This design was run with a modified .lib file in place of the original IHP SG13G2 PDK's. Gate delays, capacitances and power were changed (see the excerpt below), so these are not the results of the original IHP SG13G2. The PDK's .lef, .gds and wire RC files are unchanged.

===== config.mk =====
export PLATFORM = ihp-sg13g2
export DESIGN_NAME = cra
export DESIGN_NICKNAME = d
export VERILOG_FILES = /design/src/rtl/cra.sv
export SDC_FILE = /design/constraint.sdc
export NUM_CORES = 1
export LEC_CHECK = 0
export BUFFER_PORTS_ARGS = -buffer_cell sg13g2_buf_1
export CAP_MARGIN = 20
export CORE_AREA = 25 25 88 91
export CTS_BUF_LIST = sg13g2_buf_4 sg13g2_buf_8 sg13g2_buf_16
export DETAILED_ROUTE_END_ITERATION = 7
export DIE_AREA = 0 0 113 116
export LIB_FILES = /design/modified/sg13g2_stdcell_typ_1p20V_25C.lib
export PLACE_DENSITY = 0.6
export SETUP_SLACK_MARGIN = 0.02
export SLEW_MARGIN = 20
export SYNTH_ARGS = -nofsm -noshare
export SYNTH_HDL_FRONTEND = slang
export SYNTH_SLANG_ARGS = --single-unit
export TNS_END_PERCENT = 30

===== constraint.sdc =====
create_clock -name clk -period 3.74 [get_ports clk]
set_input_delay 0.187 -clock clk [delete_from_list [all_inputs] [get_ports clk]]
set_output_delay 0.187 -clock clk [all_outputs]
set_load 0.05 [all_outputs]

===== src/rtl/cra.sv =====
// Registered WIDTH-bit ripple-carry adder: 1-cycle latency, one add per cycle, no backpressure.
// Optional signed-overflow flag output ovf is built when CRA_OVERFLOW_EN is defined.
module cra #(
  parameter int WIDTH = 8
) (
  input  logic             clk,
  input  logic             rst_n,
  input  logic             in_valid,
  input  logic [WIDTH-1:0] A,
  input  logic [WIDTH-1:0] B,
  input  logic             cIn,
  output logic             out_valid,
`ifdef CRA_OVERFLOW_EN
  output logic             ovf,
`endif
  output logic [WIDTH:0]   sum
);

  logic [WIDTH:0]   w_c;
  logic [WIDTH-1:0] w_p;
  logic [WIDTH-1:0] w_s;

  logic [WIDTH:0]   r_sum;
  logic             r_vld;

  // Explicit bit-serial carry ripple, one full-adder cell per bit.
  always_comb begin
    w_c    = '0;
    w_p    = '0;
    w_s    = '0;
    w_c[0] = cIn;
    for (int i = 0; i < WIDTH; i++) begin
      w_p[i]   = A[i] ^ B[i];
      w_s[i]   = w_p[i] ^ w_c[i];
      w_c[i+1] = (A[i] & B[i]) | (w_c[i] & w_p[i]);
    end
  end

  always_ff @(posedge clk or negedge rst_n) begin
    if (!rst_n) begin
      r_sum <= '0;
      r_vld <= 1'b0;
    end else begin
      r_vld <= in_valid;
      if (in_valid) begin
        r_sum <= {w_c[WIDTH], w_s};
      end
    end
  end

  assign sum       = r_sum;
  assign out_valid = r_vld;

`ifdef CRA_OVERFLOW_EN
  logic r_ovf;

  // Two's-complement overflow: carry into the sign bit differs from carry out of it.
  always_ff @(posedge clk or negedge rst_n) begin
    if (!rst_n) begin
      r_ovf <= 1'b0;
    end else if (in_valid) begin
      r_ovf <= w_c[WIDTH] ^ w_c[WIDTH-1];
    end
  end

  assign ovf = r_ovf;
`endif

endmodule


===== ihp-sg13g2_excerpts/config.mk =====
# Some lines of ihp-sg13g2/config.mk
# The design's config.mk overrides what is set with ?=.
export DONT_USE_CELLS += \
sg13g2_lgcp_1 \
sg13g2_sighold \
sg13g2_slgcp_1 \
sg13g2_dfrbp_2
export IO_PLACER_V ?= Metal2
export IO_PLACER_H ?= Metal3
export CORE_MARGIN ?= 17.5
export PLACE_DENSITY ?= 0.65
export MIN_ROUTING_LAYER    ?= Metal2
export MAX_ROUTING_LAYER    ?= Metal5

===== ihp-sg13g2_excerpts/tech.lef =====
# Some lines of ihp-sg13g2/lef/sg13g2_tech.lef
LAYER Metal1
  TYPE ROUTING ;
  DIRECTION HORIZONTAL ;
  PITCH 0.42 ;
  WIDTH 0.16 ;
END Metal1
LAYER Metal2
  TYPE ROUTING ;
  DIRECTION VERTICAL ;
  PITCH 0.48 ;
  WIDTH 0.20 ;
END Metal2
LAYER Metal3
  TYPE ROUTING ;
  DIRECTION HORIZONTAL ;
  PITCH 0.42 ;
  WIDTH 0.20 ;
END Metal3
LAYER Metal4
  TYPE ROUTING ;
  DIRECTION VERTICAL ;
  PITCH 0.48 ;
  WIDTH 0.20 ;
END Metal4
LAYER Metal5
  TYPE ROUTING ;
  DIRECTION HORIZONTAL ;
  PITCH 0.42 ;
  WIDTH 0.20 ;
END Metal5
# Some lines of ihp-sg13g2/lef/sg13g2_stdcell.lef
SITE CoreSite
  CLASS CORE ;
  SIZE 0.48 BY 3.78 ;
END CoreSite

===== ihp-sg13g2_excerpts/setRC.tcl =====
# Some lines of ihp-sg13g2/setRC.tcl
# Resistance in kohm and capacitance in pF, per um of wire. Final timing uses extracted values instead.
set_layer_rc -layer Metal2 -resistance 2.53519E-03 -capacitance 1.69121E-04
set_layer_rc -layer Metal3 -resistance 1.54329E-03 -capacitance 1.82832E-04
set_layer_rc -layer Metal4 -resistance 6.31424E-04 -capacitance 1.66454E-04
set_layer_rc -layer Metal5 -resistance 6.84051E-04 -capacitance 8.57431E-05
set_wire_rc -signal -resistance 2.07259E-03 -capacitance 1.73072E-04
set_wire_rc -clock -resistance 2.48603E-03 -capacitance 1.44812E-04

===== ihp-sg13g2_excerpts/modified/cells.lib =====
/* Modified .lib (not the original IHP SG13G2 values) */
/* An excerpt, not the whole library; the values are the modified ones that the flow read. Cells:
   for some kinds of gate, the type with the most instances after synthesis of the first run. It
   also covers part of the worst setup path after layout of the first run. Some of that path's arcs
   have their delay table, with only the index points near the path's slews and loads. Of an arc's
   conditions, only those that set its delay on the path are kept. The other tables are samples, cut
   to their first index points. Other cells, attributes and tables are omitted. */
/* /design/modified/sg13g2_stdcell_typ_1p20V_25C.lib (modified) */
library (sg13g2_stdcell_typ_1p20V_25C) {
  delay_model : table_lookup;
  capacitive_load_unit (1,pf);
  leakage_power_unit : "1pW";
  time_unit : "1ns";
  voltage_unit : "1V";
  nom_voltage : 1.2;
  power_lut_template (POWER_7x7ds1) {
    variable_1 : input_transition_time;
    variable_2 : total_output_net_capacitance;
  }
  lu_table_template (TIMING_DELAY_7x7ds1) {
    variable_1 : input_net_transition;
    variable_2 : total_output_net_capacitance;
  }
  power_lut_template (passive_POWER_7x1ds1) {
    variable_1 : input_transition_time;
  }
  cell (sg13g2_a21o_1) {
    area : 12.7008;
    pin (X) {
      direction : "output";
      function : "((A1*A2)+B1)";
      timing () {
        related_pin : "B1";
        timing_sense : positive_unate;
        timing_type : combinational;
        when : "(A1 * !A2)";
        cell_rise (TIMING_DELAY_7x7ds1) {
          index_1 ("0.0966, 0.174, 0.3294");
          index_2 ("0.001, 0.0234, 0.039");
          values ( \
            "0.133901, 0.238387, 0.305234", \
            "0.166628, 0.274708, 0.341583", \
            "0.212294, 0.327697, 0.394477" \
          );
        }
      }
    }
    pin (A1) {
      direction : "input";
      capacitance : 0.00356003;
    }
    pin (A2) {
      direction : "input";
      capacitance : 0.00367762;
    }
    pin (B1) {
      direction : "input";
      capacitance : 0.00344744;
    }
  }
  cell (sg13g2_a21oi_1) {
    area : 9.072;
    cell_leakage_power : 101.885;
    pin (Y) {
      direction : "output";
      function : "!((A1*A2)+B1)";
    }
    pin (A1) {
      direction : "input";
      capacitance : 0.00394824;
    }
    pin (A2) {
      direction : "input";
      capacitance : 0.00399483;
    }
    pin (B1) {
      direction : "input";
      capacitance : 0.00377056;
    }
  }
  cell (sg13g2_a221oi_1) {
    area : 14.5152;
    pin (Y) {
      direction : "output";
      function : "!((A1*A2)+(B1*B2)+C1)";
      timing () {
        related_pin : "B2";
        timing_sense : negative_unate;
        timing_type : combinational;
        when : "(A1 * !A2 * B1 * !C1)";
        cell_rise (TIMING_DELAY_7x7ds1) {
          index_1 ("0.0186, 0.0966, 0.174");
          index_2 ("0.001, 0.0234");
          values ( \
            "0.165297, 0.472626", \
            "0.209851, 0.519889", \
            "0.242533, 0.561085" \
          );
        }
      }
    }
    pin (A1) {
      direction : "input";
      capacitance : 0.00388618;
    }
    pin (A2) {
      direction : "input";
      capacitance : 0.00393324;
    }
    pin (B1) {
      direction : "input";
      capacitance : 0.00383113;
    }
    pin (B2) {
      direction : "input";
      capacitance : 0.00395697;
    }
    pin (C1) {
      direction : "input";
      capacitance : 0.00374123;
    }
  }
  cell (sg13g2_a22oi_1) {
    area : 10.8486;
    pin (Y) {
      direction : "output";
      function : "!((A1*A2)+(B1*B2))";
      timing () {
        related_pin : "B2";
        timing_sense : negative_unate;
        timing_type : combinational;
        when : "(A1 * !A2)";
        cell_fall (TIMING_DELAY_7x7ds1) {
          index_1 ("0.174, 0.3294");
          index_2 ("0.001, 0.0234");
          values ( \
            "0.114235, 0.318052", \
            "0.144116, 0.405102" \
          );
        }
      }
    }
    pin (A1) {
      direction : "input";
      capacitance : 0.00406573;
    }
    pin (A2) {
      direction : "input";
      capacitance : 0.00405535;
    }
    pin (B1) {
      direction : "input";
      capacitance : 0.00397961;
    }
    pin (B2) {
      direction : "input";
      capacitance : 0.00395016;
    }
  }
  cell (sg13g2_and2_2) {
    area : 10.8864;
    pin (X) {
      direction : "output";
      function : "(A*B)";
      timing () {
        related_pin : "A";
        timing_sense : positive_unate;
        timing_type : combinational;
        cell_fall (TIMING_DELAY_7x7ds1) {
          index_1 ("0.0966, 0.174");
          index_2 ("0.001, 0.0468");
          values ( \
            "0.130525, 0.209334", \
            "0.162197, 0.243477" \
          );
        }
      }
    }
    pin (A) {
      direction : "input";
      capacitance : 0.00332562;
    }
    pin (B) {
      direction : "input";
      capacitance : 0.00334472;
    }
  }
  cell (sg13g2_and3_1) {
    area : 12.7008;
    cell_leakage_power : 203.86;
    pin (X) {
      direction : "output";
      function : "(A*B*C)";
    }
    pin (A) {
      direction : "input";
      capacitance : 0.00332179;
    }
    pin (B) {
      direction : "input";
      capacitance : 0.00329388;
    }
    pin (C) {
      direction : "input";
      capacitance : 0.00330445;
    }
  }
  cell (sg13g2_buf_1) {
    area : 7.2576;
    pin (X) {
      direction : "output";
      function : "A";
      timing () {
        related_pin : "A";
        timing_sense : positive_unate;
        timing_type : combinational;
        cell_fall (TIMING_DELAY_7x7ds1) {
          index_1 ("0.0186, 0.0966");
          index_2 ("0.001, 0.0234, 0.039");
          values ( \
            "0.0563872, 0.115443, 0.152768", \
            "0.091465, 0.152086, 0.189481" \
          );
        }
      }
    }
    pin (A) {
      direction : "input";
      capacitance : 0.00242183;
    }
  }
  cell (sg13g2_buf_4) {
    area : 14.5152;
    cell_leakage_power : 539.766;
    pin (X) {
      direction : "output";
      function : "A";
    }
    pin (A) {
      direction : "input";
      capacitance : 0.0039613;
    }
  }
  cell (sg13g2_dfrbpq_1) {
    area : 48.9888;
    cell_leakage_power : 474.78;
    pin (Q) {
      direction : "output";
      function : "IQ";
      timing () {
        related_pin : "CLK";
        timing_sense : non_unate;
        timing_type : rising_edge;
        cell_rise (TIMING_DELAY_7x7ds1) {
          index_1 ("0.0186, 0.0966");
          index_2 ("0.001, 0.0234, 0.039");
          values ( \
            "0.15006, 0.212694, 0.254277", \
            "0.186128, 0.249314, 0.291009" \
          );
        }
      }
    }
    pin (CLK) {
      direction : "input";
      capacitance : 0.00301895;
      internal_power () {
        rise_power (passive_POWER_7x1ds1) {
          index_1 ("0.0186, 0.0966, 0.174");
          values ( \
            "0.00850604, 0.00820859, 0.00822891" \
          );
        }
      }
    }
    pin (D) {
      direction : "input";
      capacitance : 0.00154739;
    }
    pin (RESET_B) {
      direction : "input";
      capacitance : 0.00554446;
    }
    ff (IQ,IQN) {
      clear : "RESET_B'";
      clocked_on : "CLK";
      next_state : "D";
    }
  }
  cell (sg13g2_inv_1) {
    area : 5.4432;
    cell_leakage_power : 55.4428;
    pin (Y) {
      direction : "output";
      function : "!(A)";
      timing () {
        related_pin : "A";
        timing_sense : negative_unate;
        timing_type : combinational;
        cell_rise (TIMING_DELAY_7x7ds1) {
          index_1 ("0.0186, 0.0966, 0.174");
          index_2 ("0.001, 0.0234, 0.039");
          values ( \
            "0.0180969, 0.0747093, 0.112761", \
            "0.0350534, 0.112094, 0.151661", \
            "0.0435242, 0.141706, 0.185889" \
          );
        }
      }
    }
    pin (A) {
      direction : "input";
      capacitance : 0.00346961;
    }
  }
  cell (sg13g2_mux2_1) {
    area : 18.144;
    cell_leakage_power : 199.535;
    pin (X) {
      direction : "output";
      function : "(!S*A0)+(S*A1)";
      timing () {
        related_pin : "A0";
        timing_sense : positive_unate;
        timing_type : combinational;
        cell_rise (TIMING_DELAY_7x7ds1) {
          index_1 ("0.0186, 0.0966, 0.174");
          index_2 ("0.001, 0.0234");
          values ( \
            "0.0987584, 0.187037", \
            "0.143152, 0.231846", \
            "0.173361, 0.263172" \
          );
        }
      }
      internal_power () {
        related_pin : "S";
        rise_power (POWER_7x7ds1) {
          index_1 ("0.0186, 0.0966");
          index_2 ("0.001, 0.0234, 0.039");
          values ( \
            "0.0117998, 0.0122946, 0.0123303", \
            "0.0116811, 0.0121507, 0.0122267" \
          );
        }
      }
    }
    pin (A0) {
      direction : "input";
      capacitance : 0.00241908;
    }
    pin (A1) {
      direction : "input";
      capacitance : 0.00250961;
    }
    pin (S) {
      direction : "input";
      capacitance : 0.00439377;
    }
  }
  cell (sg13g2_nand2_1) {
    area : 7.2576;
    cell_leakage_power : 110.494;
    pin (Y) {
      direction : "output";
      function : "!(A*B)";
    }
    pin (A) {
      direction : "input";
      capacitance : 0.00314566;
    }
    pin (B) {
      direction : "input";
      capacitance : 0.00324615;
    }
  }
  cell (sg13g2_nand3_1) {
    area : 9.072;
    pin (Y) {
      direction : "output";
      function : "!(A*B*C)";
      timing () {
        related_pin : "B";
        timing_sense : negative_unate;
        timing_type : combinational;
        cell_fall (TIMING_DELAY_7x7ds1) {
          index_1 ("0.0186, 0.0966");
          index_2 ("0.001, 0.0234");
          values ( \
            "0.0693092, 0.245236", \
            "0.103091, 0.289985" \
          );
        }
      }
    }
    pin (A) {
      direction : "input";
      capacitance : 0.00313895;
    }
    pin (B) {
      direction : "input";
      capacitance : 0.00328034;
    }
    pin (C) {
      direction : "input";
      capacitance : 0.0032473;
    }
  }
  cell (sg13g2_nor2_1) {
    area : 7.2576;
    cell_leakage_power : 134.336;
    pin (Y) {
      direction : "output";
      function : "!(A+B)";
      timing () {
        related_pin : "A";
        timing_sense : negative_unate;
        timing_type : combinational;
        cell_rise (TIMING_DELAY_7x7ds1) {
          index_1 ("0.0186, 0.0966, 0.174");
          index_2 ("0.001, 0.0234");
          values ( \
            "0.0356557, 0.146979", \
            "0.055769, 0.173434", \
            "0.0666978, 0.196517" \
          );
        }
      }
    }
    pin (A) {
      direction : "input";
      capacitance : 0.00322312;
    }
    pin (B) {
      direction : "input";
      capacitance : 0.0030942;
    }
  }
  cell (sg13g2_o21ai_1) {
    area : 9.072;
    cell_leakage_power : 182.362;
    pin (Y) {
      direction : "output";
      function : "!((A1+A2)*B1)";
      timing () {
        related_pin : "A1";
        timing_sense : negative_unate;
        timing_type : combinational;
        cell_rise (TIMING_DELAY_7x7ds1) {
          index_1 ("0.0186, 0.0966, 0.174");
          index_2 ("0.001, 0.0234");
          values ( \
            "0.0594889, 0.199028", \
            "0.08486, 0.227868", \
            "0.101357, 0.252551" \
          );
        }
      }
    }
    pin (A1) {
      direction : "input";
      capacitance : 0.00445045;
    }
    pin (A2) {
      direction : "input";
      capacitance : 0.00440959;
    }
    pin (B1) {
      direction : "input";
      capacitance : 0.00423671;
    }
  }
  cell (sg13g2_or4_1) {
    area : 14.5152;
    cell_leakage_power : 158.86;
    pin (X) {
      direction : "output";
      function : "(A+B+C+D)";
      timing () {
        related_pin : "A";
        timing_sense : positive_unate;
        timing_type : combinational;
        cell_rise (TIMING_DELAY_7x7ds1) {
          index_1 ("0.0186, 0.0966, 0.174");
          index_2 ("0.001, 0.0234");
          values ( \
            "0.077007, 0.156398", \
            "0.126118, 0.205335", \
            "0.160055, 0.240679" \
          );
        }
      }
    }
    pin (A) {
      direction : "input";
      capacitance : 0.00326069;
    }
    pin (B) {
      direction : "input";
      capacitance : 0.00314641;
    }
    pin (C) {
      direction : "input";
      capacitance : 0.00310513;
    }
    pin (D) {
      direction : "input";
      capacitance : 0.00300169;
    }
  }
  cell (sg13g2_xnor2_1) {
    area : 14.5152;
    cell_leakage_power : 266.831;
    pin (Y) {
      direction : "output";
      function : "!(A^B)";
      timing () {
        related_pin : "A";
        timing_sense : non_unate;
        timing_type : combinational;
        cell_rise (TIMING_DELAY_7x7ds1) {
          index_1 ("0.0186, 0.0966, 0.174");
          index_2 ("0.001, 0.0234");
          values ( \
            "0.0522203, 0.178958", \
            "0.0786603, 0.20984", \
            "0.0950853, 0.236512" \
          );
        }
      }
      internal_power () {
        related_pin : "B";
        rise_power (POWER_7x7ds1) {
          index_1 ("0.0186, 0.0966, 0.174");
          index_2 ("0.001, 0.0234");
          values ( \
            "0.00890922, 0.00887219", \
            "0.00853157, 0.00870813", \
            "0.00853782, 0.00872375" \
          );
        }
      }
    }
    pin (A) {
      direction : "input";
      capacitance : 0.00601532;
    }
    pin (B) {
      direction : "input";
      capacitance : 0.00544449;
    }
  }
}

Results with the modified .lib:
-- Word-level counts from Yosys, hierarchy flattened
Index checks and enable logic that the tools add are counted.
- register bits: 10
- output and inout bits: 10
- bitwise logic cells: 40
- operators with widths (kind ; number):
    AND 1 bit ; 16
    bitwise XOR 1 bit ; 16
    OR 1 bit ; 8

-- Depth between registers and ports, before layout
Gate-level depths: netlist of the first run.
- depth in word-level cells: 17
- gate-level depth with buffers: 6
- gate-level depth less buffers: 6

-- Least setup slack after synthesis of the first run
No wires, ideal clock.
- path kind: input port to flip-flop
- start point: input A[3]
- end point: register r_sum[8], in the netlist sum[8]
- library setup time: 0.128 ns
- arrival: 1.376 ns
- slack: 2.236 ns
- stages: 6
- buffers on the path: 0
- cells stage by stage: or2_1 a221oi_1 a22oi_1 a221oi_1 a21o_1 nand3_1
- longest elaborated chain between the ends: 11
- RTL lines (what ; RTL line ; RTL):
    from (decl) ; 9 ; input logic [WIDTH-1:0] A,
    bitwise XOR 1 bit ; 33 ; w_p[i] = A[i] ^ B[i];
    AND 1 bit ; 35 ; w_c[i+1] = (A[i] & B[i]) | (w_c[i] & w_p[i]);
    OR 1 bit * ; 35 ;
    AND 1 bit * ; 35 ;
    OR 1 bit * ; 35 ;
    AND 1 bit * ; 35 ;
    OR 1 bit * ; 35 ;
    AND 1 bit * ; 35 ;
    OR 1 bit * ; 35 ;
    AND 1 bit * ; 35 ;
    OR 1 bit * ; 35 ;
    to (signal assigned) ; 46 ; r_sum <= {w_c[WIDTH], w_s};
    to (decl) ; 23 ; logic [WIDTH:0] r_sum;
Mark *: on every way between the ends. The rest lies on a longest branch, timed or not.
A chain may end at the register's enable or synchronous reset.

-- Worst setup path after layout of the first run
- start point: input A[2]
- end point: register r_sum[8], in the netlist sum[8]
- longest elaborated chain between the ends: 13
- RTL lines (what ; RTL line):
    bitwise XOR 1 bit ; 33
    AND 1 bit ; 35
    OR 1 bit * ; 35
    AND 1 bit * ; 35
    OR 1 bit * ; 35
    AND 1 bit * ; 35
    OR 1 bit * ; 35
    AND 1 bit * ; 35
    OR 1 bit * ; 35
    AND 1 bit * ; 35
    OR 1 bit * ; 35
    AND 1 bit * ; 35
    OR 1 bit * ; 35
Marked as above.

-- Cells and area after synthesis of the first run, for the excerpt's cell types
- instances and area (library cell ; number ; total area (um^2)):
    xnor2_1 ; 13 ; 188.7
    dfrbpq_1 ; 10 ; 489.9
    nor2_1 ; 10 ; 72.6
    a21oi_1 ; 8 ; 72.6
    nand2_1 ; 6 ; 43.5
    mux2_1 ; 5 ; 90.7
    nand3_1 ; 4 ; 36.3
    o21ai_1 ; 4 ; 36.3
    a221oi_1 ; 3 ; 43.5
    or4_1 ; 3 ; 43.5
    a22oi_1 ; 3 ; 32.5
    buf_4 ; 2 ; 29.0
    and3_1 ; 2 ; 25.4
    inv_1 ; 2 ; 10.9
    a21o_1 ; 1 ; 12.7
    and2_2 ; 1 ; 10.9
    types not in the excerpt (8) ; 11 ; 119.8
    total ; 88 ; 1358.9

-- Worst setup path after layout of the first run, arc by arc
Loads are pin plus wire capacitance. Wire resistance can move a delay away from a plain table lookup.
- path kind: input port to flip-flop
- arrival at the input port: 0.1870 ns
- arc by arc (library cell ; arc ; edge in and out ; input wire delay (ns) ; input slew (ns) ; fanout ; output load (pF) ; arc delay (ns)):
    buf_1 ; A to X ; fall to fall ; 0.0001 ; 0.0002 ; 6 ; 0.0286 ; 0.1190
    and2_2 ; A to X ; fall to fall ; 0.0001 ; 0.1006 ; 2 ; 0.0108 ; 0.1489
    a221oi_1 ; B2 to Y ; fall to rise ; 0.0001 ; 0.0399 ; 1 ; 0.0051 ; 0.2340
    a22oi_1 ; B2 to Y ; rise to fall ; 0.0000 ; 0.2020 ; 2 ; 0.0116 ; 0.2211
    a221oi_1 ; B1 to Y ; fall to rise ; 0.0001 ; 0.1837 ; 2 ; 0.0120 ; 0.3813
    a21o_1 ; B1 to X ; rise to rise ; 0.0001 ; 0.3245 ; 1 ; 0.0040 ; 0.2265
    nand3_1 ; B to Y ; rise to fall ; 0.0000 ; 0.0650 ; 1 ; 0.0024 ; 0.1007
- arrival: 1.6190 ns
- required time: 3.8004 ns
- slack: 2.1814 ns

Results with the modified .lib:
==> impl_metrics.tcl, run 1 <==
set metrics [dict create \
    rsz0062_at_grt "false" \
    antenna_cells 0 \
    drv_fanout 0 \
    cp_cell_sequence "buf_1 -> and2_2 -> a221oi_1 -> a22oi_1 -> a221oi_1 -> a21o_1 -> nand3_1" \
    syn_to_final_growth_pct 18.2 \
    pwr-share-comb 0.360 \
    die_h_um 116 \
    die_area_mm2 0.0131 \
    metal4_length_um 14 \
    grt.total_usage 0.0288 \
    finalHoldViolations 0 \
    place_congestion 0.501 \
    critPathSlowestCell "a221oi_1" \
    rows 17 \
    grt_max_degree 9 \
    irDropWorstVdd_v 0.000671 \
    outcome "completed" \
    syn_nets 108 \
    hpwlAfterDp_um 2370 \
    totalWireLength_um 2680 \
    postCtsResizedCells 0 \
    tightestPinTransition_ns 0.546 \
    start_util 0.339 \
    mostFrequentLayoutCells "buf_1, xnor2_1, nor2_1, dfrbpq_1, a21oi_1" \
    slew_headroom 0.782 \
    min_period_ns 1.56 \
    cellInternalPower_mw 0.201 \
    worstPathArrival_ns 1.62 \
    layout_commonest_cell "buf_1" \
    crit_path_frequent_cell "a221oi_1" \
    cts_buffers 3 \
    syn-instance-count 88 \
    clock_skew_ns 0 \
    htree_num_levels 1 \
    p_leak_nw 149 \
    drc 0 \
    cts.sinks 10 \
    nets 143 \
    yosysSeqAreaShare 0.361 \
    fmax_mhz 642 \
    grt_pass1_vias 682 \
    power.density_mw_per_mm2 186 \
    boundaryPins 30 \
    vias_per_cell 5.74 \
    path_max_fanout 6 \
    path_class "in -> reg" \
    drt_iter0_drc 45 \
    fillers 273 \
    multiInputGateArea_um2 829 \
    power_frac_seq 0.456 \
    yosysTopAreaCell "dfrbpq_1" \
    p_sw_frac 0.326 \
    io_buffer_count 29 \
    clk_pin_slew_worst_paths_ns 0.04 \
    overflow 0 \
    grt_pass1_wl_um 4130 \
    synth_top_area_share 0.361 \
    worstPathRequired_ns 3.80 \
    clock_path_buffers 2 \
    switching_power_mw 0.0974 \
    metal2_length_um 1600 \
    wire_per_inst_um 22.2 \
    crit_buf_inv 1 \
    root_buffer "buf_4" \
    start_kind "primary input" \
    maxCapViolCount 0 \
    final.setup.tns_ns 0 \
    ant_nets 0 \
    cts_tree "done" \
    nWellTaps 0 \
    wl_metal3_um 1070 \
    ys_types 24 \
    slew_violations 0 \
    end_kind "register" \
    syn_area_per_cell_um2 15.4 \
    path_delay_family "compound AO/OA/AOI/OAI gates" \
    hp-class "in -> reg" \
    antenna_found_initial 0 \
    syn_area_mm2 0.00136 \
    ys_seq_elements 10 \
    yosysWarnings 1 \
    clock_latency_ns 0.18 \
    die_w_um 113 \
    timing.final.crit_share 0.417 \
    post-cts-setup-buffer-count 0 \
    synth_top_cells_by_area "dfrbpq_1, xnor2_1, mux2_1" \
    slowest_delay_ns 0.38 \
    power_mw 0.299 \
    hold_buffers 0 \
    p_clk_frac 0.185 \
    drt-pass1-iter-count 4 \
    coreArea_mm2 0.00401 \
    seq_area_um2 490 \
    dr_total_vias 695 \
    drive_gt1_frac 0.0331 \
    setup_viol 0 \
]
## layout make-up
class / instances / share of cell area
Multi-Input combinational cell: 74 / 0.516
Sequential cell: 10 / 0.305
Timing Repair Buffer: 32 / 0.145
Clock buffer: 3 / 0.0271
Inverter: 2 / 0.00678
## flip-flops by register name, indices dropped and copies added (netlist names)
name and flops:
out_valid 1, sum 9
## synthesized netlist by cell type
cell and number:
xnor2_1 13, o21ai_1 4, nor3_1 2, dfrbpq_1 10
or4_1 3, or2_1 1, xor2_1 2, and2_1 1
a21oi_1 8, nand4_1 2, nor4_1 1, a22oi_1 3
nand3b_1 1, mux2_1 5, nand2_1 6, buf_4 2
nor2_1 10, a221oi_1 3, and3_1 2, a21o_1 1
inv_1 2, and2_2 1, nand2b_1 1, nand3_1 4
## worst reg2reg max path, stage by stage (launching register included)
cell,delay [ns]
dfrbpq_1,0.18
a21oi_1,0.12
nand4_1,0.16
## worst paths after layout
kind | to | slack [ns] | cells after the start | start
hold / removal | out_valid | 0.16 | 1 | in_valid
min in group asynchronous | out_valid | 0.22 | 1 | rst_n
setup / recovery | sum[8] | 2.18 | 7 | A[2]
max in group asynchronous | sum[2] | 3.21 | 2 | rst_n
hold reg to reg | sum[3] | 0.30 | 2 | sum[3]
setup reg to reg | sum[6] | 3.15 | 2 | sum[6]
## per-layer routing
layer	vias to the layer above	share of wire	global-route usage
Metal5	-	0	0
Metal4	0	0.0052	0
Metal1	394	-	-
Metal3	2	0.40	0.0403
Metal2	299	0.60	0.0788
## metrics by stage
step	cell area [µm²]	util	setup WS (ns)	hold slack [ns]	instances
after floorplan	1360	-	2.24	0.218	88
after global placement	1560	0.390	2.02	0.297	118
after detailed placement	1560	0.390	1.98	0.297	118
after CTS	1610	0.400	2.17	0.162	121
after global routing	1610	0.400	1.98	0.166	121
final	1610	0.400	2.18	0.161	121
## logic make-up (layout without fill, tap and decap cells)
| family | Yosys count | after routing | share of synthesized area |
|---|---|---|---|
| AND/OR/NAND/NOR | 35 | 35 | 0.238 |
| AO/OA/AOI/OAI | 19 | 19 | 0.145 |
| XOR/XNOR | 15 | 15 | 0.160 |
| flip-flops | 10 | 10 | 0.361 |
| multiplexers | 5 | 5 | 0.0668 |
| buffers and inverters | 4 | 37 | 0.0294 |
## power by group through the flow
stage / Sequential (mW) / Combinational, mW / Clock, mW
6_report: 0.136 / 0.107 / 0.0552
4_1_cts: 0.137 / 0.109 / 0.0565
3_5_place_dp: 0.138 / 0.109 / 0
5_1_grt: 0.139 / 0.116 / 0.0615
3_3_place_gp: 0.138 / 0.108 / 0
2_1_floorplan: 0.173 / 0.0427 / 0
Power figures use the tool's default switching activity.
==> run 2, diff against run 1 <==
--- a/config.mk
+++ b/config.mk
@@ -12,7 +12,7 @@
 export DETAILED_ROUTE_END_ITERATION = 7
 export DIE_AREA = 0 0 113 116
 export LIB_FILES = /design/modified/sg13g2_stdcell_typ_1p20V_25C.lib
-export PLACE_DENSITY = 0.6
+export PLACE_DENSITY = 0.63
 export SETUP_SLACK_MARGIN = 0.02
 export SLEW_MARGIN = 20
 export SYNTH_ARGS = -nofsm -noshare
==> constraint.sdc (replaced) <==
create_clock -name clk -period 1.3 [get_ports clk]
set_input_delay 0.065 -clock clk [delete_from_list [all_inputs] [get_ports clk]]
set_output_delay 0.065 -clock clk [all_outputs]
set_load 0.05 [all_outputs]
Results with the modified .lib:
==> run 2 against run 1 <==
Net effect:
- the flow now finishes with violations (negative setup slack)
- final area increased by 15%
- first-iteration DRC count decreased by 29%
- die area did not move
- sequential power grew to 2.9 times the previous value
- non-clock buffer count is 25 higher
- critical path type unchanged
==> impl_metrics.tcl, run 2 (synthesis results as in run 1) <==
set metrics [dict create \
    die_area_mm2 0.0131 \
    clock_latency_ns 0.18 \
    drive_gt1_frac 0.0548 \
    die_h_um 116 \
    die_w_um 113 \
    power.density_mw_per_mm2 484 \
    path_class "in -> reg" \
    place_ws_ns -0.224 \
    clk_pin_slew_worst_paths_ns 0.04 \
    start_util 0.339 \
    final_util 0.460 \
    vias_per_cell 5.32 \
    slew_violations 0 \
    maxCapViolCount 0 \
    grt.total_usage 0.0327 \
    slew_headroom 0.812 \
    place_congestion 0.510 \
    wire_per_inst_um 20.7 \
    coreArea_mm2 0.00401 \
    grt_max_degree 9 \
    place_inst 142 \
    worstPathArrival_ns 1.40 \
    outcome "complete, but fails checks" \
    drt_iter0_drc 32 \
    nWellTaps 0 \
    totalWireLength_um 3020 \
    start_kind "primary input" \
    final.setup.tns_ns -0.0777 \
    place_area_mm2 0.00174 \
    hold_buffers 0 \
    metal2_length_um 1900 \
    clock_path_buffers 2 \
    rsz0062_at_grt "true" \
    antenna_found_initial 0 \
    syn_to_final_growth_pct 35.8 \
    ant_nets 0 \
    layout_commonest_cell "buf_1" \
    p_leak_nw 143 \
    finalHoldViolations 0 \
    boundaryPins 30 \
    rows 17 \
    fmax_mhz 745 \
    antenna_cells 0 \
    drt-pass1-iter-count 4 \
    hold_ws_ns 0.0713 \
    wl_metal3_um 1080 \
    cts_tree "done" \
    min_period_ns 1.34 \
    path_max_fanout 3 \
    cts.sinks 10 \
    hp-class "in -> reg" \
    htree_num_levels 1 \
    largest_reg_flops 9 \
    setup_slack_ns -0.0420 \
    mostFrequentLayoutCells "buf_1, xnor2_1, nor2_1, dfrbpq_1, a21oi_1" \
    violations "negative setup slack" \
    layout.cells.non_filler 146 \
    drv_fanout 0 \
    tightestPinTransition_ns 0.470 \
    hpwlAfterDp_um 2610 \
    fin_area_mm2 0.00185 \
    clock_skew_ns 0 \
    root_buffer "buf_4" \
    setup_viol 2 \
    grt_pass1_wl_um 4780 \
    power_mw 0.894 \
    dr_total_vias 777 \
    nets 168 \
    drc 0 \
    timing.final.crit_share 1.03 \
    grt_pass1_vias 800 \
    metal4_length_um 44 \
    end_kind "register" \
    io_buffer_count 29 \
    irDropWorstVdd_v 0.00105 \
    cts_buffers 3 \
    worstPathRequired_ns 1.36 \
    overflow 0 \
]
==> run 2: routing by layer <==
metal   share of wire  GRT usage  vias up
Metal1              -          -      446
Metal2           0.63     0.0949      321
Metal3           0.36     0.0414       10
Metal4          0.015          0        0
Metal5              0          0        -
==> run 2: cell type report <==
type,instances,area (µm²)
Clock buffer,3,43.5
Fill cell,254,2160
Inverter,2,10.9
Multi-Input combinational cell,74,829
Sequential cell,10,490
Timing Repair Buffer,57,472
==> run 2: critical path, cell delays in order <==
cell and delay (ns):
buf_16 0.06, or2_1 0.13, a221oi_1 0.24, a22oi_1 0.22
a221oi_1 0.30, buf_2 0.16, a21o_1 0.12, nand3_1 0.10
==> run 2: worst paths after layout <==
kind	to	slack, ns	startpoint	cells after the start
max in group asynchronous	sum[1]	0.90	rst_n	2
min in group asynchronous	sum[6]	0.09	rst_n	1
min	out_valid	0.07	in_valid	1
max	sum[8]	-0.04	A[3]	8
max reg2reg	sum[6]	0.72	sum[6]	2
min reg2reg	sum[3]	0.31	sum[3]	2
==> run 2: what timing repair did <==
item | in CTS | in global routing
setup buffers | 1 | 0
cloned | 0 | 0
gates resized for setup | 2 | 3
pin swaps | 7 | 1
setup endpoints to repair | 4 | 4
==> run 2: where the power goes <==
part / switching (mW) / total (mW) / internal (mW)
sequential: 0.0171 / 0.392 / 0.375
clock: 0.0607 / 0.157 / 0.0963
combinational: 0.211 / 0.344 / 0.133
total: 0.289 / 0.894 / 0.605
